The PDK used here is IHP SG13G2 with a modified .lib file: the timing, capacitance and power values were changed, while the .lef, .gds and wire RC files are unchanged. All results below are for the modified .lib, and differ from what the original PDK gives.

**config.mk**
```make
export PLATFORM = ihp-sg13g2
export DESIGN_NAME = videocard_job_loader
export DESIGN_NICKNAME = d
export VERILOG_FILES = /design/src/rtl/videocard_pkg.sv /design/src/rtl/videocard_job_loader.sv
export SDC_FILE = /design/constraint.sdc
export NUM_CORES = 1
export LEC_CHECK = 0
export BUFFER_PORTS_ARGS = -buffer_cell sg13g2_buf_2
export CORE_AREA = 25 25 211 214
export CTS_CLUSTER_SIZE = 7
export DETAILED_ROUTE_END_ITERATION = 16
export DIE_AREA = 0 0 236 239
export LIB_FILES = /design/modified/sg13g2_stdcell_typ_1p20V_25C.lib
export PLACE_DENSITY_LB_ADDON = 0.12
export SLEW_MARGIN = 20
export SYNTH_ARGS = -nofsm -noshare
export SYNTH_HDL_FRONTEND = slang
export SYNTH_SLANG_ARGS = --single-unit
```
**constraint.sdc**
```tcl
create_clock -name clk -period 1.7 [get_ports clk]
set_input_delay 0.425 -clock clk [delete_from_list [all_inputs] [get_ports clk]]
set_output_delay 0.425 -clock clk [all_outputs]
set_load 0.03 [all_outputs]
```
**src/rtl/videocard_pkg.sv**
```systemverilog
// Shared definitions for the videocard job loader: FSM states and control-port map.
package videocard_pkg;

    typedef enum logic [3:0] {
        ST_IDLE       = 4'd0,
        ST_LOAD_DATA  = 4'd1,
        ST_LOAD_PROG  = 4'd2,
        ST_CORE_EN    = 4'd3,
        ST_START      = 4'd4,
        ST_POLL_WAIT  = 4'd5,
        ST_POLL_READ  = 4'd6,
        ST_POLL_CHECK = 4'd7,
        ST_CLEAR      = 4'd8,
        ST_DONE       = 4'd9
    } loader_state_e;

    localparam logic [2:0] CTRL_START     = 3'd0;
    localparam logic [2:0] CTRL_STATUS    = 3'd1;
    localparam logic [2:0] CTRL_CORE_BASE = 3'd2;

    localparam int PROG_BASE_DEFAULT = 65536;

endpackage

```
**src/rtl/videocard_job_loader.sv**
```systemverilog
// Host-side sequencer: streams one job into the videocard memory, starts the cores,
// polls the finish status, clears it and reports done (or timeout).
module videocard_job_loader
    import videocard_pkg::*;
#(
    parameter int WIDTH      = 32,
    parameter int ADDR_W     = 17,
    parameter int PROG_BASE  = PROG_BASE_DEFAULT,
    parameter int NUM_CORES  = 4,
    parameter int CNT_W      = 16,
    parameter int POLL_GAP   = 16,
    parameter int POLL_LIMIT = 65535
) (
    input  logic                 clk,
    input  logic                 reset_n,
    input  logic                 job_start,
    input  logic [CNT_W-1:0]     job_data_cnt,
    input  logic [CNT_W-1:0]     job_prog_cnt,
    input  logic [NUM_CORES-1:0] job_core_mask,
    input  logic                 s_valid,
    output logic                 s_ready,
    input  logic [WIDTH-1:0]     s_data,
    output logic [ADDR_W-1:0]    address,
    output logic [WIDTH-1:0]     data_in,
    output logic                 write,
    output logic [2:0]           address_control,
    output logic [WIDTH-1:0]     data_in_control,
    output logic                 write_control,
    output logic                 read_control,
    input  logic [WIDTH-1:0]     data_out_control,
    output logic                 busy,
    output logic                 done,
    output logic                 timeout
);

    localparam int CORE_W = (NUM_CORES > 1) ? $clog2(NUM_CORES) : 1;
    localparam int GAP_W  = $clog2(POLL_GAP + 1);
    localparam int POLL_W = $clog2(POLL_LIMIT + 1);
    localparam logic [ADDR_W-1:0] PROG_BASE_ADDR = ADDR_W'(PROG_BASE);

    loader_state_e        state_r;
    logic [CNT_W-1:0]     idx_r;
    logic [CNT_W-1:0]     data_cnt_r;
    logic [CNT_W-1:0]     prog_cnt_r;
    logic [NUM_CORES-1:0] mask_r;
    logic [CORE_W-1:0]    core_idx_r;
    logic [GAP_W-1:0]     gap_r;
    logic [POLL_W-1:0]    poll_r;

    // Loader FSM; every output is a register updated here.
    always_ff @(posedge clk or negedge reset_n) begin
        if (!reset_n) begin
            state_r         <= ST_IDLE;
            idx_r           <= {CNT_W{1'b0}};
            data_cnt_r      <= {CNT_W{1'b0}};
            prog_cnt_r      <= {CNT_W{1'b0}};
            mask_r          <= {NUM_CORES{1'b0}};
            core_idx_r      <= {CORE_W{1'b0}};
            gap_r           <= {GAP_W{1'b0}};
            poll_r          <= {POLL_W{1'b0}};
            s_ready         <= 1'b0;
            address         <= {ADDR_W{1'b0}};
            data_in         <= {WIDTH{1'b0}};
            write           <= 1'b0;
            address_control <= 3'd0;
            data_in_control <= {WIDTH{1'b0}};
            write_control   <= 1'b0;
            read_control    <= 1'b0;
            busy            <= 1'b0;
            done            <= 1'b0;
            timeout         <= 1'b0;
        end else begin
            write         <= 1'b0;
            write_control <= 1'b0;
            read_control  <= 1'b0;
            done          <= 1'b0;
            case (state_r)
                ST_IDLE: begin
                    if (job_start) begin
                        data_cnt_r <= job_data_cnt;
                        prog_cnt_r <= job_prog_cnt;
                        mask_r     <= job_core_mask;
                        idx_r      <= {CNT_W{1'b0}};
                        core_idx_r <= {CORE_W{1'b0}};
                        busy       <= 1'b1;
                        timeout    <= 1'b0;
                        // Empty phases are skipped so s_ready never rises for them.
                        if (job_data_cnt != {CNT_W{1'b0}}) begin
                            state_r <= ST_LOAD_DATA;
                            s_ready <= 1'b1;
                        end else if (job_prog_cnt != {CNT_W{1'b0}}) begin
                            state_r <= ST_LOAD_PROG;
                            s_ready <= 1'b1;
                        end else begin
                            state_r <= ST_CORE_EN;
                        end
                    end
                end
                ST_LOAD_DATA: begin
                    if (s_valid && s_ready) begin
                        write   <= 1'b1;
                        address <= ADDR_W'(idx_r);
                        data_in <= s_data;
                        if (idx_r == data_cnt_r - CNT_W'(1)) begin
                            idx_r   <= {CNT_W{1'b0}};
                            s_ready <= 1'b0;
                            state_r <= (prog_cnt_r != {CNT_W{1'b0}}) ? ST_LOAD_PROG : ST_CORE_EN;
                        end else begin
                            idx_r <= idx_r + CNT_W'(1);
                        end
                    end
                end
                ST_LOAD_PROG: begin
                    if (s_valid && s_ready) begin
                        write   <= 1'b1;
                        address <= PROG_BASE_ADDR + ADDR_W'(idx_r);
                        data_in <= s_data;
                        if (idx_r == prog_cnt_r - CNT_W'(1)) begin
                            s_ready <= 1'b0;
                            state_r <= ST_CORE_EN;
                        end else begin
                            idx_r <= idx_r + CNT_W'(1);
                        end
                    end else begin
                        s_ready <= 1'b1;
                    end
                end
                ST_CORE_EN: begin
                    write_control   <= 1'b1;
                    address_control <= CTRL_CORE_BASE + 3'(core_idx_r);
                    data_in_control <= WIDTH'(mask_r[core_idx_r]);
                    if (core_idx_r == CORE_W'(NUM_CORES - 1)) begin
                        state_r <= ST_START;
                    end else begin
                        core_idx_r <= core_idx_r + CORE_W'(1);
                    end
                end
                ST_START: begin
                    write_control   <= 1'b1;
                    address_control <= CTRL_START;
                    data_in_control <= WIDTH'(1);
                    gap_r           <= {GAP_W{1'b0}};
                    poll_r          <= {POLL_W{1'b0}};
                    state_r         <= ST_POLL_WAIT;
                end
                ST_POLL_WAIT: begin
                    // Read is issued on leaving the gap so the data lands in POLL_CHECK.
                    if (gap_r == GAP_W'(POLL_GAP - 1)) begin
                        read_control    <= 1'b1;
                        address_control <= CTRL_STATUS;
                        state_r         <= ST_POLL_READ;
                    end else begin
                        gap_r <= gap_r + GAP_W'(1);
                    end
                end
                ST_POLL_READ: begin
                    state_r <= ST_POLL_CHECK;
                end
                ST_POLL_CHECK: begin
                    gap_r <= {GAP_W{1'b0}};
                    if (data_out_control != {WIDTH{1'b0}}) begin
                        write_control   <= 1'b1;
                        address_control <= CTRL_STATUS;
                        data_in_control <= {WIDTH{1'b0}};
                        state_r         <= ST_CLEAR;
                    end else if (poll_r == POLL_W'(POLL_LIMIT - 1)) begin
                        timeout <= 1'b1;
                        busy    <= 1'b0;
                        state_r <= ST_IDLE;
                    end else begin
                        poll_r  <= poll_r + POLL_W'(1);
                        state_r <= ST_POLL_WAIT;
                    end
                end
                ST_CLEAR: begin
                    done    <= 1'b1;
                    busy    <= 1'b0;
                    state_r <= ST_DONE;
                end
                ST_DONE: begin
                    state_r <= ST_IDLE;
                end
                default: begin
                    state_r <= ST_IDLE;
                    busy    <= 1'b0;
                    s_ready <= 1'b0;
                end
            endcase
        end
    end

endmodule

```
**ihp-sg13g2_excerpts/config.mk**
```make
# Excerpt of ihp-sg13g2/config.mk
# A value set with ?= is a default, which the design's own settings replace.
export DONT_USE_CELLS += \
sg13g2_lgcp_1 \
sg13g2_sighold \
sg13g2_slgcp_1 \
sg13g2_dfrbp_2
export MIN_ROUTING_LAYER    ?= Metal2
export MAX_ROUTING_LAYER    ?= Metal5
```
**ihp-sg13g2_excerpts/tech.lef**
```lef
# Excerpt of ihp-sg13g2/lef/sg13g2_tech.lef
LAYER Metal2
  TYPE ROUTING ;
  DIRECTION VERTICAL ;
  PITCH 0.48 ;
  WIDTH 0.20 ;
END Metal2
LAYER Metal3
  TYPE ROUTING ;
  DIRECTION HORIZONTAL ;
  PITCH 0.42 ;
  WIDTH 0.20 ;
END Metal3
LAYER Metal4
  TYPE ROUTING ;
  DIRECTION VERTICAL ;
  PITCH 0.48 ;
  WIDTH 0.20 ;
END Metal4
LAYER Metal5
  TYPE ROUTING ;
  DIRECTION HORIZONTAL ;
  PITCH 0.42 ;
  WIDTH 0.20 ;
END Metal5
# Excerpt of ihp-sg13g2/lef/sg13g2_stdcell.lef
SITE CoreSite
  CLASS CORE ;
  SIZE 0.48 BY 3.78 ;
END CoreSite
```
**ihp-sg13g2_excerpts/setRC.tcl**
```tcl
# Excerpt of ihp-sg13g2/setRC.tcl
# Resistance in kohm and capacitance in pF, per um of wire. Final timing uses extracted values instead.
set_layer_rc -layer Metal2 -resistance 2.53519E-03 -capacitance 1.69121E-04
set_layer_rc -layer Metal3 -resistance 1.54329E-03 -capacitance 1.82832E-04
set_layer_rc -layer Metal4 -resistance 6.31424E-04 -capacitance 1.66454E-04
set_layer_rc -layer Metal5 -resistance 6.84051E-04 -capacitance 8.57431E-05
set_wire_rc -signal -resistance 2.07259E-03 -capacitance 1.73072E-04
set_wire_rc -clock -resistance 2.48603E-03 -capacitance 1.44812E-04
```
**ihp-sg13g2_excerpts/modified/cells.lib**
```liberty
/* modified .lib: these are not the original PDK's values */
/* An excerpt, not the whole library; the values are the modified ones that the flow read. It holds,
   for a selection of cell families, the type with the most instances after synthesis of the first
   run. It also covers part of the worst setup path after layout of the first run. Some of that
   path's arcs have their delay table, with only the index points near the path's slews and loads.
   Where several tables fit an arc's edges, the slowest sets its delay; tables that set no delay on
   this path are left out. Further tables are examples, with their first few index points only.
   Other cells, attributes and tables are omitted. */
/* /design/modified/sg13g2_stdcell_typ_1p20V_25C.lib (modified) */
library (sg13g2_stdcell_typ_1p20V_25C) {
  delay_model : table_lookup;
  capacitive_load_unit (1,pf);
  leakage_power_unit : "1pW";
  time_unit : "1ns";
  voltage_unit : "1V";
  nom_voltage : 1.2;
  power_lut_template (POWER_7x7ds1) {
    variable_1 : input_transition_time;
    variable_2 : total_output_net_capacitance;
  }
  lu_table_template (TIMING_DELAY_7x7ds1) {
    variable_1 : input_net_transition;
    variable_2 : total_output_net_capacitance;
  }
  power_lut_template (passive_POWER_7x1ds1) {
    variable_1 : input_transition_time;
  }
  cell (sg13g2_a21o_1) {
    area : 12.7008;
    pin (X) {
      direction : "output";
      function : "((A1*A2)+B1)";
      timing () {
        related_pin : "A2";
        timing_sense : positive_unate;
        timing_type : combinational;
        when : "!B1";
        cell_fall (TIMING_DELAY_7x7ds1) {
          index_1 ("0.0186, 0.0966");
          index_2 ("0.001, 0.0234, 0.039");
          values ( \
            "0.105581, 0.173285, 0.211274", \
            "0.138394, 0.206789, 0.244713" \
          );
        }
      }
    }
    pin (A1) {
      direction : "input";
      capacitance : 0.00266323;
      rise_capacitance : 0.00265578;
      fall_capacitance : 0.00267069;
    }
    pin (A2) {
      direction : "input";
      capacitance : 0.00275119;
      rise_capacitance : 0.00279436;
      fall_capacitance : 0.00270801;
    }
    pin (B1) {
      direction : "input";
      capacitance : 0.002579;
      rise_capacitance : 0.00264204;
      fall_capacitance : 0.00251596;
    }
  }
  cell (sg13g2_a22oi_1) {
    area : 10.8486;
    cell_leakage_power : 187.468;
    pin (Y) {
      direction : "output";
      function : "!((A1*A2)+(B1*B2))";
    }
    pin (A1) {
      direction : "input";
      capacitance : 0.00304154;
      rise_capacitance : 0.00301896;
      fall_capacitance : 0.00306412;
    }
    pin (A2) {
      direction : "input";
      capacitance : 0.00303378;
      rise_capacitance : 0.00308412;
      fall_capacitance : 0.00298344;
    }
    pin (B1) {
      direction : "input";
      capacitance : 0.00297711;
      rise_capacitance : 0.00311155;
      fall_capacitance : 0.00284269;
    }
    pin (B2) {
      direction : "input";
      capacitance : 0.00295508;
      rise_capacitance : 0.00301721;
      fall_capacitance : 0.00289296;
    }
  }
  cell (sg13g2_and2_1) {
    area : 9.072;
    cell_leakage_power : 308.246;
    pin (X) {
      direction : "output";
      function : "(A*B)";
    }
    pin (A) {
      direction : "input";
      capacitance : 0.00266969;
      rise_capacitance : 0.00267159;
      fall_capacitance : 0.00266778;
    }
    pin (B) {
      direction : "input";
      capacitance : 0.00266293;
      rise_capacitance : 0.00271897;
      fall_capacitance : 0.00260688;
    }
  }
  cell (sg13g2_and4_1) {
    area : 14.5152;
    pin (X) {
      direction : "output";
      function : "(A*B*C*D)";
      timing () {
        related_pin : "C";
        timing_sense : positive_unate;
        timing_type : combinational;
        cell_rise (TIMING_DELAY_7x7ds1) {
          index_1 ("0.174, 0.3294, 0.6408");
          index_2 ("0.001, 0.0234");
          values ( \
            "0.161438, 0.235085", \
            "0.190992, 0.267387", \
            "0.235071, 0.316253" \
          );
        }
      }
    }
    pin (A) {
      direction : "input";
      capacitance : 0.00248826;
      rise_capacitance : 0.00247422;
      fall_capacitance : 0.0025023;
    }
    pin (B) {
      direction : "input";
      capacitance : 0.00262058;
      rise_capacitance : 0.00265677;
      fall_capacitance : 0.00258438;
    }
    pin (C) {
      direction : "input";
      capacitance : 0.00261575;
      rise_capacitance : 0.00266172;
      fall_capacitance : 0.00256978;
    }
    pin (D) {
      direction : "input";
      capacitance : 0.00262411;
      rise_capacitance : 0.00267999;
      fall_capacitance : 0.00256822;
    }
  }
  cell (sg13g2_buf_1) {
    area : 7.2576;
    cell_leakage_power : 302.269;
    pin (X) {
      direction : "output";
      function : "A";
      internal_power () {
        related_pin : "A";
        rise_power (POWER_7x7ds1) {
          index_1 ("0.0186, 0.0966, 0.174");
          index_2 ("0.001, 0.0234, 0.039");
          values ( \
            "0.00731446, 0.00783926, 0.00782578", \
            "0.0069671, 0.00739726, 0.00749556", \
            "0.00701573, 0.00733129, 0.00734232" \
          );
        }
      }
    }
    pin (A) {
      direction : "input";
      capacitance : 0.00296504;
      rise_capacitance : 0.00300348;
      fall_capacitance : 0.00292661;
    }
  }
  cell (sg13g2_buf_2) {
    area : 9.072;
    pin (X) {
      direction : "output";
      function : "A";
      timing () {
        related_pin : "A";
        timing_sense : positive_unate;
        timing_type : combinational;
        cell_fall (TIMING_DELAY_7x7ds1) {
          index_1 ("0.0186, 0.0966");
          index_2 ("0.001, 0.0468, 0.078");
          values ( \
            "0.0390705, 0.0784435, 0.100932", \
            "0.0622904, 0.102495, 0.125038" \
          );
        }
      }
    }
    pin (A) {
      direction : "input";
      capacitance : 0.00343123;
      rise_capacitance : 0.00348853;
      fall_capacitance : 0.00337393;
    }
  }
  cell (sg13g2_dfrbpq_1) {
    area : 48.9888;
    cell_leakage_power : 1066.98;
    pin (Q) {
      direction : "output";
      function : "IQ";
      timing () {
        related_pin : "CLK";
        timing_sense : non_unate;
        timing_type : rising_edge;
        cell_fall (TIMING_DELAY_7x7ds1) {
          index_1 ("0.0186, 0.0966");
          index_2 ("0.0234, 0.039");
          values ( \
            "0.19448, 0.22667", \
            "0.229573, 0.261891" \
          );
        }
      }
    }
    pin (CLK) {
      direction : "input";
      capacitance : 0.0034898;
      rise_capacitance : 0.00374138;
      fall_capacitance : 0.00319628;
      internal_power () {
        rise_power (passive_POWER_7x1ds1) {
          index_1 ("0.0186, 0.0966, 0.174");
          values ( \
            "0.0198842, 0.0191889, 0.0192364" \
          );
        }
      }
    }
    pin (D) {
      direction : "input";
      capacitance : 0.00178872;
      rise_capacitance : 0.00177601;
      fall_capacitance : 0.00180145;
    }
    pin (RESET_B) {
      direction : "input";
      capacitance : 0.00640919;
      rise_capacitance : 0.0064217;
      fall_capacitance : 0.00639876;
    }
    ff (IQ,IQN) {
      clear : "RESET_B'";
      clocked_on : "CLK";
      next_state : "D";
    }
  }
  cell (sg13g2_inv_1) {
    area : 5.4432;
    cell_leakage_power : 150.578;
    pin (Y) {
      direction : "output";
      function : "!(A)";
      timing () {
        related_pin : "A";
        timing_sense : negative_unate;
        timing_type : combinational;
        cell_rise (TIMING_DELAY_7x7ds1) {
          index_1 ("0.0186, 0.0966, 0.174");
          index_2 ("0.001, 0.0234");
          values ( \
            "0.0164518, 0.0679175", \
            "0.0318667, 0.101903", \
            "0.0395674, 0.128824" \
          );
        }
      }
    }
    pin (A) {
      direction : "input";
      capacitance : 0.00318287;
      rise_capacitance : 0.00324031;
      fall_capacitance : 0.00312544;
    }
  }
  cell (sg13g2_mux2_1) {
    area : 18.144;
    cell_leakage_power : 541.946;
    pin (X) {
      direction : "output";
      function : "(!S*A0)+(S*A1)";
      timing () {
        related_pin : "A0";
        timing_sense : positive_unate;
        timing_type : combinational;
        cell_rise (TIMING_DELAY_7x7ds1) {
          index_1 ("0.0186, 0.0966");
          index_2 ("0.001, 0.0234");
          values ( \
            "0.0575442, 0.108982", \
            "0.0834113, 0.135091" \
          );
        }
      }
      internal_power () {
        related_pin : "S";
        rise_power (POWER_7x7ds1) {
          index_1 ("0.0186, 0.0966");
          index_2 ("0.001, 0.0234");
          values ( \
            "0.010166, 0.0105923", \
            "0.0100637, 0.0104683" \
          );
        }
      }
    }
    pin (A0) {
      direction : "input";
      capacitance : 0.00250249;
      rise_capacitance : 0.00254071;
      fall_capacitance : 0.00246427;
    }
    pin (A1) {
      direction : "input";
      capacitance : 0.00259615;
      rise_capacitance : 0.00263421;
      fall_capacitance : 0.00255809;
    }
    pin (S) {
      direction : "input";
      capacitance : 0.00454528;
      rise_capacitance : 0.00458693;
      fall_capacitance : 0.00450363;
    }
  }
  cell (sg13g2_nand2_1) {
    area : 7.2576;
    cell_leakage_power : 204.739;
    pin (Y) {
      direction : "output";
      function : "!(A*B)";
      timing () {
        related_pin : "A";
        timing_sense : negative_unate;
        timing_type : combinational;
        cell_rise (TIMING_DELAY_7x7ds1) {
          index_1 ("0.0186, 0.0966, 0.174");
          index_2 ("0.001, 0.0234");
          values ( \
            "0.0154482, 0.059065", \
            "0.0297198, 0.0880688", \
            "0.0368419, 0.111049" \
          );
        }
      }
    }
    pin (A) {
      direction : "input";
      capacitance : 0.00259734;
      rise_capacitance : 0.00263488;
      fall_capacitance : 0.0025598;
    }
    pin (B) {
      direction : "input";
      capacitance : 0.00268031;
      rise_capacitance : 0.00278643;
      fall_capacitance : 0.00257418;
    }
  }
  cell (sg13g2_nor2_1) {
    area : 7.2576;
    cell_leakage_power : 188.236;
    pin (Y) {
      direction : "output";
      function : "!(A+B)";
    }
    pin (A) {
      direction : "input";
      capacitance : 0.00331434;
      rise_capacitance : 0.00328328;
      fall_capacitance : 0.00334541;
    }
    pin (B) {
      direction : "input";
      capacitance : 0.00318178;
      rise_capacitance : 0.00326212;
      fall_capacitance : 0.00310142;
    }
  }
  cell (sg13g2_nor4_2) {
    area : 21.7728;
    pin (Y) {
      direction : "output";
      function : "!(A+B+C+D)";
      timing () {
        related_pin : "C";
        timing_sense : negative_unate;
        timing_type : combinational;
        cell_rise (TIMING_DELAY_7x7ds1) {
          index_1 ("0.0186, 0.0966, 0.174");
          index_2 ("0.001, 0.0468");
          values ( \
            "0.0887449, 0.355511", \
            "0.11171, 0.38085", \
            "0.127148, 0.404409" \
          );
        }
      }
    }
    pin (A) {
      direction : "input";
      capacitance : 0.00627718;
      rise_capacitance : 0.00620466;
      fall_capacitance : 0.00634969;
    }
    pin (B) {
      direction : "input";
      capacitance : 0.0062317;
      rise_capacitance : 0.00621279;
      fall_capacitance : 0.00625061;
    }
    pin (C) {
      direction : "input";
      capacitance : 0.00618255;
      rise_capacitance : 0.00621316;
      fall_capacitance : 0.00615193;
    }
    pin (D) {
      direction : "input";
      capacitance : 0.00603203;
      rise_capacitance : 0.00623336;
      fall_capacitance : 0.00583069;
    }
  }
  cell (sg13g2_o21ai_1) {
    area : 9.072;
    cell_leakage_power : 298.87;
    pin (Y) {
      direction : "output";
      function : "!((A1+A2)*B1)";
      timing () {
        related_pin : "B1";
        timing_sense : negative_unate;
        timing_type : combinational;
        when : "(!A1 * A2)";
        cell_fall (TIMING_DELAY_7x7ds1) {
          index_1 ("0.0186, 0.0966");
          index_2 ("0.001, 0.0234");
          values ( \
            "0.0228994, 0.0940658", \
            "0.038489, 0.123679" \
          );
        }
      }
    }
    pin (A1) {
      direction : "input";
      capacitance : 0.00407958;
      rise_capacitance : 0.00419166;
      fall_capacitance : 0.00396749;
    }
    pin (A2) {
      direction : "input";
      capacitance : 0.00404213;
      rise_capacitance : 0.00426832;
      fall_capacitance : 0.00381593;
    }
    pin (B1) {
      direction : "input";
      capacitance : 0.00388365;
      rise_capacitance : 0.00399254;
      fall_capacitance : 0.00377476;
    }
  }
  cell (sg13g2_or2_1) {
    area : 9.072;
    cell_leakage_power : 205.662;
    pin (X) {
      direction : "output";
      function : "(A+B)";
      timing () {
        related_pin : "A";
        timing_sense : positive_unate;
        timing_type : combinational;
        cell_rise (TIMING_DELAY_7x7ds1) {
          index_1 ("0.0186, 0.0966, 0.174");
          index_2 ("0.001, 0.0234, 0.039");
          values ( \
            "0.0315654, 0.068511, 0.0928334", \
            "0.052377, 0.0896157, 0.113968", \
            "0.0657983, 0.103524, 0.127853" \
          );
        }
      }
    }
    pin (A) {
      direction : "input";
      capacitance : 0.00313531;
      rise_capacitance : 0.00312331;
      fall_capacitance : 0.0031473;
    }
    pin (B) {
      direction : "input";
      capacitance : 0.00291734;
      rise_capacitance : 0.00298318;
      fall_capacitance : 0.00285149;
    }
  }
  cell (sg13g2_tielo) {
    area : 7.2576;
    cell_leakage_power : 96.6062;
    pin (L_LO) {
      direction : "output";
      function : "0";
    }
  }
  cell (sg13g2_xnor2_1) {
    area : 14.5152;
    cell_leakage_power : 525.871;
    pin (Y) {
      direction : "output";
      function : "!(A^B)";
      timing () {
        related_pin : "A";
        timing_sense : non_unate;
        timing_type : combinational;
        cell_rise (TIMING_DELAY_7x7ds1) {
          index_1 ("0.0186, 0.0966");
          index_2 ("0.001, 0.0234, 0.039");
          values ( \
            "0.0522203, 0.178958, 0.265293", \
            "0.0786603, 0.20984, 0.296524" \
          );
        }
      }
    }
    pin (A) {
      direction : "input";
      capacitance : 0.0075332;
      rise_capacitance : 0.00757767;
      fall_capacitance : 0.00748872;
    }
    pin (B) {
      direction : "input";
      capacitance : 0.00681834;
      rise_capacitance : 0.00684688;
      fall_capacitance : 0.00678979;
    }
  }
}
```
(results with the modified .lib)
* Yosys cells after proc, flatten, opt, wreduce, memory -nomap -nowiden
Index checks and enable logic that the tools add are counted.
** Storage, ports and cells
- Input bits :: 104
- Register bits :: 170
** Cells by class
- Reductions and logical operators :: 32
- $lt $le $gt $ge :: 1
- Eq/ne operators :: 30
- Bitwise logic cells :: 2
- Muxes and demuxes :: 60
- $add $sub $neg :: 8
** Operator list (count)
- 16-bit 2-to-1 mux :: 7
- 32-bit case mux with 3 select lines :: 1
- 16-bit case mux with 3 select lines :: 1
- 16-bit nonzero test :: 3
- 4-bit case mux with 9 select lines :: 1
- 17-bit 2-to-1 mux :: 2
- 17-bit case mux with 2 select lines :: 1
- 16-bit by 1-bit adder with 16-bit output, second input constant :: 2
- 16-bit equality test :: 2
- 32-bit 2-to-1 mux :: 1
- 4-bit 2-to-1 mux :: 8
- 16-bit case mux with 2 select lines :: 1
- 32-bit nonzero test :: 1
- 16-bit by 1-bit subtractor with 16-bit output, second input constant :: 2
- 2-bit inequality test, second input constant :: 14
- 1-bit 2-to-1 mux :: 22
- 17-bit by 16-bit adder with 17-bit output, first input constant :: 1
- 16-bit equality test, second input constant :: 1
- 4-bit by 3-bit equality test with 1-bit output, second input constant :: 4
- 7-bit OR reduction :: 2
- 3-bit case mux with 4 select lines :: 1
- 3-bit AND reduction :: 4
- 5-bit case mux with 2 select lines :: 1
- 2-bit nonzero test :: 5
- other kinds (29) :: 45

* Logic depth before layout (Yosys ltp)
Gate-level depths: netlist of the first run.
- Depth after elaboration :: 5
- Mapped depth :: 12
- Mapped depth without buffers :: 8

* Least setup slack after synthesis of the first run
OpenSTA, ideal clock, no wires.
- Kind :: register to register
- Start :: register prog_cnt_r[1]
- End :: register idx_r[11]
- Setup time :: 0.115 ns
- Path slack :: 0.195 ns
- Arrival :: 1.390 ns
- Required time :: 1.585 ns
- Cell stages (with the launch flop) :: 13
- Path buffers :: 4
- Path through :: dfrbpq_1 -> buf_16 -> nor4_2 -> and4_1 -> buf_4 -> nor2b_2 -> xnor2_1 -> and4_2 -> a21o_1 -> buf_4 -> buf_16 -> a22oi_1 -> o21ai_1
** Between the ends
- Longest elaborated chain between the ends :: 4
** RTL lines
- from (decl) :: line videocard_job_loader.sv:44 : logic [CNT_W-1:0] prog_cnt_r;
- from (signal assigned) :: line videocard_job_loader.sv:56 : prog_cnt_r <= {CNT_W{1'b0}};
- from (signal assigned) :: line videocard_job_loader.sv:81 : prog_cnt_r <= job_prog_cnt;
- 16-bit by 1-bit subtractor with 16-bit output :: line videocard_job_loader.sv:118 : if (idx_r == prog_cnt_r - CNT_W'(1)) begin
- 16-bit equality test :: line videocard_job_loader.sv:118
- 2-bit inequality test (no source line)
- 5-bit AND reduction (no source line)
- to (signal assigned) :: line videocard_job_loader.sv:105 : idx_r <= {CNT_W{1'b0}};
- to (signal assigned) :: line videocard_job_loader.sv:109 : idx_r <= idx_r + CNT_W'(1);
- to (signal assigned) :: line videocard_job_loader.sv:122 : idx_r <= idx_r + CNT_W'(1);
- to (decl) :: line videocard_job_loader.sv:42 : logic [CNT_W-1:0] idx_r;
No other way between the ends.
A chain may end at the register's enable or synchronous reset.

* Worst setup path after layout of the first run
- Start :: register prog_cnt_r[2]
- End :: register idx_r[8]
The elaborated chain is that of the path after synthesis.

* Cells and area after synthesis of the first run, for the excerpt's cell types
** Cells by type
- dfrbpq_1 :: count 139, area 6809.4 µm²
- mux2_1 :: count 85, area 1542.2 µm²
- buf_1 :: count 65, area 471.7 µm²
- o21ai_1 :: count 46, area 417.3 µm²
- nor2_1 :: count 46, area 333.8 µm²
- nand2_1 :: count 44, area 319.3 µm²
- inv_1 :: count 44, area 239.5 µm²
- xnor2_1 :: count 31, area 450.0 µm²
- a22oi_1 :: count 19, area 206.1 µm²
- and2_1 :: count 13, area 117.9 µm²
- or2_1 :: count 9, area 81.6 µm²
- a21o_1 :: count 7, area 88.9 µm²
- and4_1 :: count 6, area 87.1 µm²
- nor4_2 :: count 5, area 108.9 µm²
- buf_2 :: count 4, area 36.3 µm²
- tielo :: count 1, area 7.3 µm²
- other types (23) :: count 202, area 2297.0 µm²
- all cells :: count 766, area 13614.5 µm²

* Worst setup path after layout of the first run, arc by arc
Extracted parasitics: loads include the wires, and delays are computed at the effective capacitance, not at the whole load.
** Launch
- Kind :: register to register
- Clock arrival at the launching flip-flop :: 0.2454 ns
** Arc by arc
- dfrbpq_1 :: pins CLK -> Q, edges rise -> fall, wire delay to the input 0.0000 ns, input slew 0.0180 ns, load capacitance 0.0292 pF, cell delay 0.2060 ns
- nor4_2 :: pins C -> Y, edges fall -> rise, wire delay to the input 0.0002 ns, input slew 0.0883 ns, load capacitance 0.0156 pF, cell delay 0.1947 ns
- and4_1 :: pins C -> X, edges rise -> rise, wire delay to the input 0.0003 ns, input slew 0.1817 ns, load capacitance 0.0101 pF, cell delay 0.1927 ns
- buf_1 :: pins A -> X, edges rise -> rise, wire delay to the input 0.0001 ns, input slew 0.0568 ns, load capacitance 0.0194 pF, cell delay 0.0768 ns
- a21oi_2 :: pins A1 -> Y, edges rise -> fall, wire delay to the input 0.0001 ns, input slew 0.0555 ns, load capacitance 0.0070 pF, cell delay 0.0658 ns
- nor4_2 :: pins A -> Y, edges fall -> rise, wire delay to the input 0.0000 ns, input slew 0.0604 ns, load capacitance 0.0115 pF, cell delay 0.1824 ns
- nor3_2 :: pins B -> Y, edges rise -> fall, wire delay to the input 0.0001 ns, input slew 0.1527 ns, load capacitance 0.0105 pF, cell delay 0.0798 ns
- a21o_1 :: pins A2 -> X, edges fall -> fall, wire delay to the input 0.0001 ns, input slew 0.0505 ns, load capacitance 0.0212 pF, cell delay 0.1801 ns
- buf_8 :: pins A -> X, edges fall -> fall, wire delay to the input 0.0005 ns, input slew 0.0877 ns, load capacitance 0.0535 pF, cell delay 0.0731 ns
- buf_2 :: pins A -> X, edges fall -> fall, wire delay to the input 0.0010 ns, input slew 0.0232 ns, load capacitance 0.0228 pF, cell delay 0.0591 ns
- a22oi_1 :: pins A2 -> Y, edges fall -> rise, wire delay to the input 0.0001 ns, input slew 0.0298 ns, load capacitance 0.0050 pF, cell delay 0.0937 ns
- o21ai_1 :: pins B1 -> Y, edges rise -> fall, wire delay to the input 0.0000 ns, input slew 0.0905 ns, load capacitance 0.0072 pF, cell delay 0.0604 ns
** End of the path
- Arrival :: 1.7125 ns
- Required time :: 1.8314 ns
- Path slack :: 0.1189 ns

(results with the modified .lib)
==> qor.csv, run 1 <==
metric;value;unit
status;finished, violations left;
violations;max-fanout violations;
finalPower;21.59;mW
cp-start-kind;flip-flop;
rsz0062_at_grt;no;
final_cell_mix;buf_2 (180), dfrbpq_1 (139), mux2_1 (85);
taps;0;
start_util;39.67;%
dieArea;56400;um^2
antenna_cells;0;
path_class;reg -> reg;
fmax;0.6325;GHz
grt_max_degree;17;
antenna_found_initial;0;
cts_setup_buffers;0;
maxSlewViolCount;0;
dp.cells;966;
internal-power;17.11;mW
via_per_inst;5.873;
syn_area;13620;um^2
cts_buffers;49;
final_common_cell;buf_2;
finalHoldViolCount;0;
ant_nets;0;
dr.pass1.iters;4;
dp_hpwl;24440;um
finClkSkew;6.406;ps
setup_tns;0;ps
fin_crit;1581;ps
p_sw;4.479;mW
finalWeightedCongestion;0.6050;
p_per_area;1275;nW/um^2
worstHoldPathType;reg -> reg;
pwr-share-comb;23.3;%
cp_max_fo;8;
crit_path_cell_trace;nor4_2, and4_1, buf_1, a21oi_2, nor4_2, nor3_2, a21o_1, buf_8, buf_2, a22oi_1, o21ai_1;
totalWireLength;30320;um
grt_pass1_wl;45810;um
vias;6026;
slowest_stage;dfrbpq_1;
ys_seq_area_share;50.02;%
rows;49;
coreArea;34320;um^2
whs;241.0;ps
area_growth;24.33;%
cp.required;1830;ps
clock_latency;250;ps
drv_fanout;1;
grt_overflow;0;
fin_cells;1026;
drc;0;
pwr-share-seq;52.9;%
drtIter0Drc;220;
p_leak;2157;nW
cap_violations;0;
crit_family;simple AND/OR/NAND/NOR gates;
drive_above_1_share;24.95;%
synth_cell_types;39;
peakVddDrop;14.90;mV
crit_top_cell;nor4_2;
avgSynthCellArea;17.77;um^2
synth-main-ff-cell;dfrbpq_1;
num-nets-final;1121;
die-height;239;um
cp_slowest_stage_delay;210;ps
r2r_slack;120;ps
track_usage;7.131;%
htreeDepth;5;
syn_inst;766;
crit_buf_inv;3;
critPathArrivalTime;1710;ps
fin_crit_sh;93.01;%
fp.dieW;236;um
wl_per_cell;29.55;um
clk_path_buf_depth;3;
tightest_slew;326.0;ps
yosysWarnings;1;
io_buffers;163;
ys_ff_latch;139;
cts_num_sinks;139;
clkTransAtPathRegs;20;ps
setup_viol;0;
slew-limit-headroom;87.00;%
io_pins;195;
cts_root_buf;buf_8;
grt_pass1_vias;6536;
pwr-share-clk;23.8;%
cts_tree;built;
worst_setup_path_end_kind;flip-flop;
swShare;20.75;%
==> what timing repair did <==
item / in CTS / in global routing
endpoints found under the hold margin: 0 / 0
resized for setup: 0 / 1
hold buffers: 0 / 0
endpoints found under the setup margin: 0 / 7
==> worst register-to-register path, delay by kind of cell, from the launching register on <==
family,cells,stage delay [ps]
DFF,1,210
buffers and inverters,3,210
AOI/OAI and AO/OA,4,400
and+or+nand+nor,4,640
==> per-stage QoR <==
| step | util, % | instance area [um^2] | setup WS (ps) |
|---|---|---|---|
| global route | 49.33 | 16930 | 1.041 |
| global placement | 44.62 | 15310 | 124.1 |
| floorplan | - | 13830 | 195.1 |
| finish | 49.33 | 16930 | 118.9 |
| detailed placement | 44.62 | 15310 | 46.17 |
| CTS | 49.30 | 16920 | 124.8 |
==> final cells by class <==
type	count	area, um^2
Clock buffer	60	1604
Multi-Input combinational cell	507	5904
Tie cell	31	225.0
Timing Repair Buffer	245	2146
Fill cell	1984	17390
Inverter	44	239.5
Sequential cell	139	6809
==> synth_stat cells, drive strengths merged (8+ instances only) <==
library cell    n  area, um^2
xor2           10       145.2
buf            75       665.9
a21oi          28       308.4
or2             9       81.65
nand2b         12       108.9
and2           13       117.9
nand2          45       330.2
nand3          36       326.6
nor3           18       170.6
dfrbpq        139        6809
o21ai          46       417.3
nor2           46       333.8
nand4          20       217.7
xnor2          31       450.0
inv            44       239.5
a22oi          19       206.1
nor4           31       391.9
nor2b          16       148.8
and3            8       101.6
mux2           85        1542
==> per-layer routing <==
layer	up-vias	GRT usage, %	wire, um
Metal1	3254	-	-
Metal2	2731	15.34	14620
Metal3	41	13.30	15530
Metal4	0	0	169
Metal5	-	0	0
==> logic make-up after synthesis <==
group	share of synthesized area [%]
AND/OR/NAND/NOR	19.38
XOR/XNOR	4.371
other	0.05331
buffers and inverters	6.650
flip-flops	50.02
AO/OA/AOI/OAI	7.924
multiplexers	11.61
==> sequential cells by signal, summed over array words and instances, names as in the netlist <==
register	count
gap_r	5
poll_r	16
address	17
data_in_control	1
data_in	32
s_ready	1
mask_r	4
prog_cnt_r	16
write	1
busy	1
core_idx_r	2
idx_r	16
done	1
data_cnt_r	16
state_r	4
read_control	1
timeout	1
address_control	3
write_control	1
==> power groups by stage <==
stage,logic (mW),registers (mW),clock network [mW]
final,5.03,11.4,5.15
after global routing,5.47,11.5,5.37
after CTS,5.07,11.4,5.21
after detailed placement,5.05,11.5,0
after global placement,5.06,11.5,0
after floorplan,3.28,11.8,0
==> worst paths after layout <==
kind	from	end	cells after the start
min in group asynchronous	reset_n	poll_r[15]$_DFFE_PN0P_	2
setup reg to reg	prog_cnt_r[2]$_DFFE_PN0P_	idx_r[8]$_DFFE_PN0P_	11
hold / removal	address[9]$_DFFE_PN0P_	address[9]$_DFFE_PN0P_	2
hold reg to reg	address[9]$_DFFE_PN0P_	address[9]$_DFFE_PN0P_	2
max in group asynchronous	reset_n	idx_r[10]$_DFFE_PN0P_	4
setup / recovery	prog_cnt_r[2]$_DFFE_PN0P_	idx_r[8]$_DFFE_PN0P_	11
Note: power is estimated with default switching activity, not from simulation.
==> run 2: changes to the inputs <==
--- a/config.mk
+++ b/config.mk
@@ -12,6 +12,7 @@
 export DIE_AREA = 0 0 236 239
 export LIB_FILES = /design/modified/sg13g2_stdcell_typ_1p20V_25C.lib
 export PLACE_DENSITY_LB_ADDON = 0.12
+export RECOVER_POWER = 25
 export SLEW_MARGIN = 20
 export SYNTH_ARGS = -nofsm -noshare
 export SYNTH_HDL_FRONTEND = slang
(results with the modified .lib)
==> run 2 against run 1 <==
The run still ends with max-fanout violations unresolved. Clock skew about the same. Total power barely moved. Die area is the same. First-iteration DRC count decreased by 9.1%. Flip-flop and latch count unchanged. Sequential share of layout area barely moved. Worst setup slack about the same. Clock power is essentially flat. Worst hold slack stayed put. Via count is 0.32% lower. Maximum frequency is essentially flat. Design area hardly changed. Largest cell class unchanged.
==> qor.csv, run 2 (same netlist as run 1, synthesis figures left out) <==
metric;value;unit
hold_path_depth;2;
grt_pass1_vias;6536;
track_usage;7.131;%
fin_crit_sh;93.01;%
cts_num_sinks;139;
critPathLaunch;prog_cnt_r[2]$_DFFE_PN0P_;
cts_buffers;49;
pwr-share-clk;23.8;%
htreeDepth;5;
fin_crit;1581;ps
pwr-share-seq;52.9;%
clock_latency;250;ps
slew-limit-headroom;87.00;%
whs;241.0;ps
cts_root_buf;buf_8;
finalHoldViolCount;0;
r2r_slack;120;ps
p_leak;2158;nW
path_class;reg -> reg;
final_common_cell;buf_2;
antenna_cells;0;
dp_hpwl;24440;um
clk_path_buf_depth;3;
die-height;239;um
cp-endpoint;idx_r[8]$_DFFE_PN0P_;
rr_endpoint;idx_r[8]$_DFFE_PN0P_;
finish.utilization;49.32;%
drive_above_1_share;24.76;%
drtIter0Drc;200;
worstHoldPathType;reg -> reg;
post-route-cell-area;16920;um^2
dieArea;56400;um^2
cts_tree;built;
setup_tns;0;ps
grt_overflow;0;
placed_area;15310;um^2
regArea;6809;um^2
peakVddDrop;14.91;mV
cap_violations;0;
rows;49;
reg2reg_depth;11;
setup_viol;0;
multi_input_area;5904;um^2
status;finished, violations left;
num-nets-final;1121;
swShare;20.75;%
fmax;0.6324;GHz
fill_cells;1984;
cp.required;1830;ps
via_per_inst;5.855;
finClkSkew;6.245;ps
p_per_area;1275;nW/um^2
final_cell_mix;buf_2 (178), dfrbpq_1 (139), mux2_1 (85);
fp.dieW;236;um
coreArea;34320;um^2
taps;0;
critPathArrivalTime;1710;ps
p_sw;4.478;mW
cp_max_fo;8;
wl_per_cell;29.56;um
tightest_slew;326.0;ps
r2r-start;prog_cnt_r[2]$_DFFE_PN0P_;
grt_pass1_wl;45810;um
area_growth;24.31;%
drc;0;
dr.pass1.iters;4;
internal-power;17.10;mW
io_buffers;163;
maxSlewViolCount;0;
finalWeightedCongestion;0.6050;
rsz0062_at_grt;no;
grt_max_degree;17;
worst_setup_path_end_kind;flip-flop;
start_util;39.67;%
cp-start-kind;flip-flop;
drv_fanout;1;
violations;max-fanout violations;
antenna_found_initial;0;
largest_register;data_in;
io_pins;195;
top_regs;data_in (32), address (17);
vias;6007;
largest_reg_flops;32;
ant_nets;0;
pwr-share-comb;23.3;%
totalWireLength;30330;um
clkTransAtPathRegs;20;ps
cts_hold_buf;0;
-- run 2: cell types whose count changed in the layout (fill, tap and decap cells not counted) --
cell,change
buf_1,+2
buf_2,-2
-- run 2: final cells by class --
type / instances / share of cell area [%]
Sequential cell: 139 / 40.23
Multi-Input combinational cell: 507 / 34.88
Timing Repair Buffer: 245 / 12.66
Clock buffer: 60 / 9.477
Inverter: 44 / 1.415
Tie cell: 31 / 1.329
-- run 2: worst min path at each step --
stage,startpoint,slack (ps),to
after CTS,address[9]$_DFFE_PN0P_,250,address[9]$_DFFE_PN0P_
after floorplan,gap_r[4]$_DFFE_PN0P_,240,gap_r[4]$_DFFE_PN0P_
after global placement,address[14]$_DFFE_PN0P_,240,address[14]$_DFFE_PN0P_
final,address[9]$_DFFE_PN0P_,240,address[9]$_DFFE_PN0P_
after global routing,address[14]$_DFFE_PN0P_,250,address[14]$_DFFE_PN0P_
after detailed placement,address[9]$_DFFE_PN0P_,240,address[9]$_DFFE_PN0P_
-- run 2: timing repair --
action,in CTS,in global routing
resized for setup,0,1
setup endpoints to repair,0,7
setup buffers,0,0
-- run 2: layer usage --
metal	routed length, um	track usage [%]	vias up	part of all wire [%]
Metal1	-	-	3252	-
Metal2	14670	15.34	2714	48
Metal3	15500	13.30	41	51
Metal4	160	0	0	0.53
Metal5	0	0	-	0
-- run 2: power by group through the flow --
stage / Sequential [mW] / Clock, mW / Combinational (mW)
finish: 11.4 / 5.14 / 5.03
global route: 11.5 / 5.37 / 5.47
CTS: 11.4 / 5.21 / 5.07
detailed placement: 11.5 / 0 / 5.05
global placement: 11.5 / 0 / 5.06
floorplan: 11.8 / 0 / 3.28
-- run 2: through the flow --
stage          setup slack, ps  total power [mW]  cells
6_report                 118.8             21.59   1026
2_1_floorplan            195.1             15.07    796
3_3_place_gp             124.1             16.51    966
3_5_place_dp             46.17             16.51    966
5_1_grt                  1.041             22.39   1026
4_1_cts                  124.8             21.71   1026
-- run 2: worst max-delay path, stage by stage (launching register included) --
cell and delay, ps:
dfrbpq_1 210, nor4_2 190, and4_1 190, buf_1 80
a21oi_2 70, nor4_2 180, nor3_2 80, a21o_1 180
buf_8 70, buf_2 60, a22oi_1 90, o21ai_1 60
==> run 3: changes to the inputs <==
--- a/config.mk
+++ b/config.mk
@@ -11,7 +11,6 @@
 export DETAILED_ROUTE_END_ITERATION = 16
 export DIE_AREA = 0 0 236 239
 export LIB_FILES = /design/modified/sg13g2_stdcell_typ_1p20V_25C.lib
-export PLACE_DENSITY_LB_ADDON = 0.12
 export RECOVER_POWER = 25
 export SLEW_MARGIN = 20
 export SYNTH_ARGS = -nofsm -noshare
(results with the modified .lib)
==> run 3 against run 2 <==
The flow still finishes with violations (max-fanout violations). Sequential share of layout area grew 0.16 points. Cell count is the same. Maximum frequency shrank 0.93%. Critical path type unchanged. Largest cell class unchanged. Largest power group unchanged. Highest routed layer unchanged.
==> qor.csv, run 3 (same netlist as run 1, synthesis figures left out) <==
metric;value;unit
fin_crit_sh;93.88;%
rows;49;
vias;6144;
grt_pass1_wl;46170;um
p_sw;4.499;mW
cts_hold_buf;0;
worst_setup_path_end_kind;flip-flop;
ant_nets;0;
status;finished, violations left;
drive_above_1_share;24.07;%
grt_pass1_vias;6524;
cts_num_sinks;139;
io_buffers;163;
finalPower;21.46;mW
placed_area;15240;um^2
use_metal3;12.52;%
pwr-share-seq;53.2;%
cp_max_fo;5;
io_pins;195;
violations;max-fanout violations;
tightest_slew;307.9;ps
rsz0062_at_grt;no;
drc;0;
fp.dieW;236;um
grt_max_degree;17;
dp_hpwl;24590;um
top_usage_layer;Metal2;
pwr-share-comb;22.7;%
p_per_area;1273;nW/um^2
peakVddDrop;24.53;mV
whs;244.6;ps
grt_util_metal4;0;%
antenna_cells;0;
finalHoldViolCount;0;
finClkSkew;7.008;ps
setup_viol;0;
fill_cells;1990;
final_cell_mix;buf_2 (177), dfrbpq_1 (139), mux2_1 (85);
critPathArrivalTime;1730;ps
cp.required;1830;ps
fin_crit;1596;ps
maxSlewViolCount;0;
slew-limit-headroom;87.72;%
largest_register;data_in;
final_common_cell;buf_2;
cp-start-kind;flip-flop;
coreArea;34320;um^2
start_util;39.67;%
top_regs;data_in (32), address (17);
setup_tns;0;ps
grt_overflow;0;
finalWeightedCongestion;0.5968;
cts_resized;0;
antenna_found_initial;0;
worstHoldPathType;reg -> reg;
wl_per_cell;29.88;um
path_class;reg -> reg;
cts_root_buf;buf_8;
dr.pass1.iters;4;
cts_buffers;49;
grt_use_metal2;16.61;%
num-nets-final;1121;
swShare;20.97;%
taps;0;
drv_fanout;1;
pwr-share-clk;24.1;%
fmax;0.6266;GHz
area_growth;23.81;%
via_per_inst;5.988;
dieArea;56400;um^2
post-route-cell-area;16860;um^2
cts_setup_buffers;0;
clk_path_buf_depth;3;
drtIter0Drc;245;
internal-power;16.95;mW
cts_tree;built;
die-height;239;um
htreeDepth;5;
largest_reg_flops;32;
clkTransAtPathRegs;20;ps
track_usage;7.196;%
p_leak;2157;nW
cap_violations;0;
totalWireLength;30660;um
clock_latency;250;ps
[run 3: area by class of cell]
class	count	area, um^2	area share [%]
Sequential cell	139	6809	40.39
Multi-Input combinational cell	507	5893	34.96
Clock buffer	60	1604	9.515
Inverter	44	239.5	1.421
Timing Repair Buffer	245	2087	12.38
Tie cell	31	225.0	1.335
[run 3: path summary, 6_finish.rpt]
check,startpoint,endpoint,slack (ps),cells after the start
worst max-delay path,prog_cnt_r[6]$_DFFE_PN0P_,idx_r[8]$_DFFE_PN0P_,100,11
worst max register to register,prog_cnt_r[6]$_DFFE_PN0P_,idx_r[8]$_DFFE_PN0P_,100,11
max in group asynchronous,reset_n,address[15]$_DFFE_PN0P_,770,4
worst min register to register,address[4]$_DFFE_PN0P_,address[4]$_DFFE_PN0P_,240,2
worst min-delay path,address[4]$_DFFE_PN0P_,address[4]$_DFFE_PN0P_,240,2
min in group asynchronous,reset_n,data_in[10]$_DFFE_PN0P_,530,2
[run 3: worst max-delay path: stages, from the launching register on]
cell      delay, ps
dfrbpq_1        200
nor4_2          180
buf_1            80
and4_1          140
buf_1            80
a21oi_2          70
nor4_2          190
nor3_2           80
a21o_1          200
buf_1            90
a22oi_1         100
o21ai_1          60
[run 3: stage by stage]
step | utilization (%) | setup WS [ps] | std cells
floorplan | - | 195.1 | 796
global placement | 44.42 | 113.0 | 964
detailed placement | 44.42 | 54.03 | 964
CTS | 49.10 | 81.36 | 1024
global route | 49.12 | 3.776 | 1026
finish | 49.12 | 104.0 | 1026
[run 3: per-layer routing]
layer,share of wire (%),up-vias,wire length [um]
Metal4,1.3,0,406
Metal3,48,78,14830
Metal2,50,2810,15420
Metal1,-,3256,-
Metal5,0,-,0
[run 3: power by group through the flow]
stage	clock, mW	combinational [mW]	sequential (mW)
2_1_floorplan	0	3.28	11.8
4_1_cts	5.21	4.89	11.4
5_1_grt	5.38	5.26	11.5
3_3_place_gp	0	4.83	11.4
3_5_place_dp	0	4.85	11.5
6_report	5.16	4.87	11.4
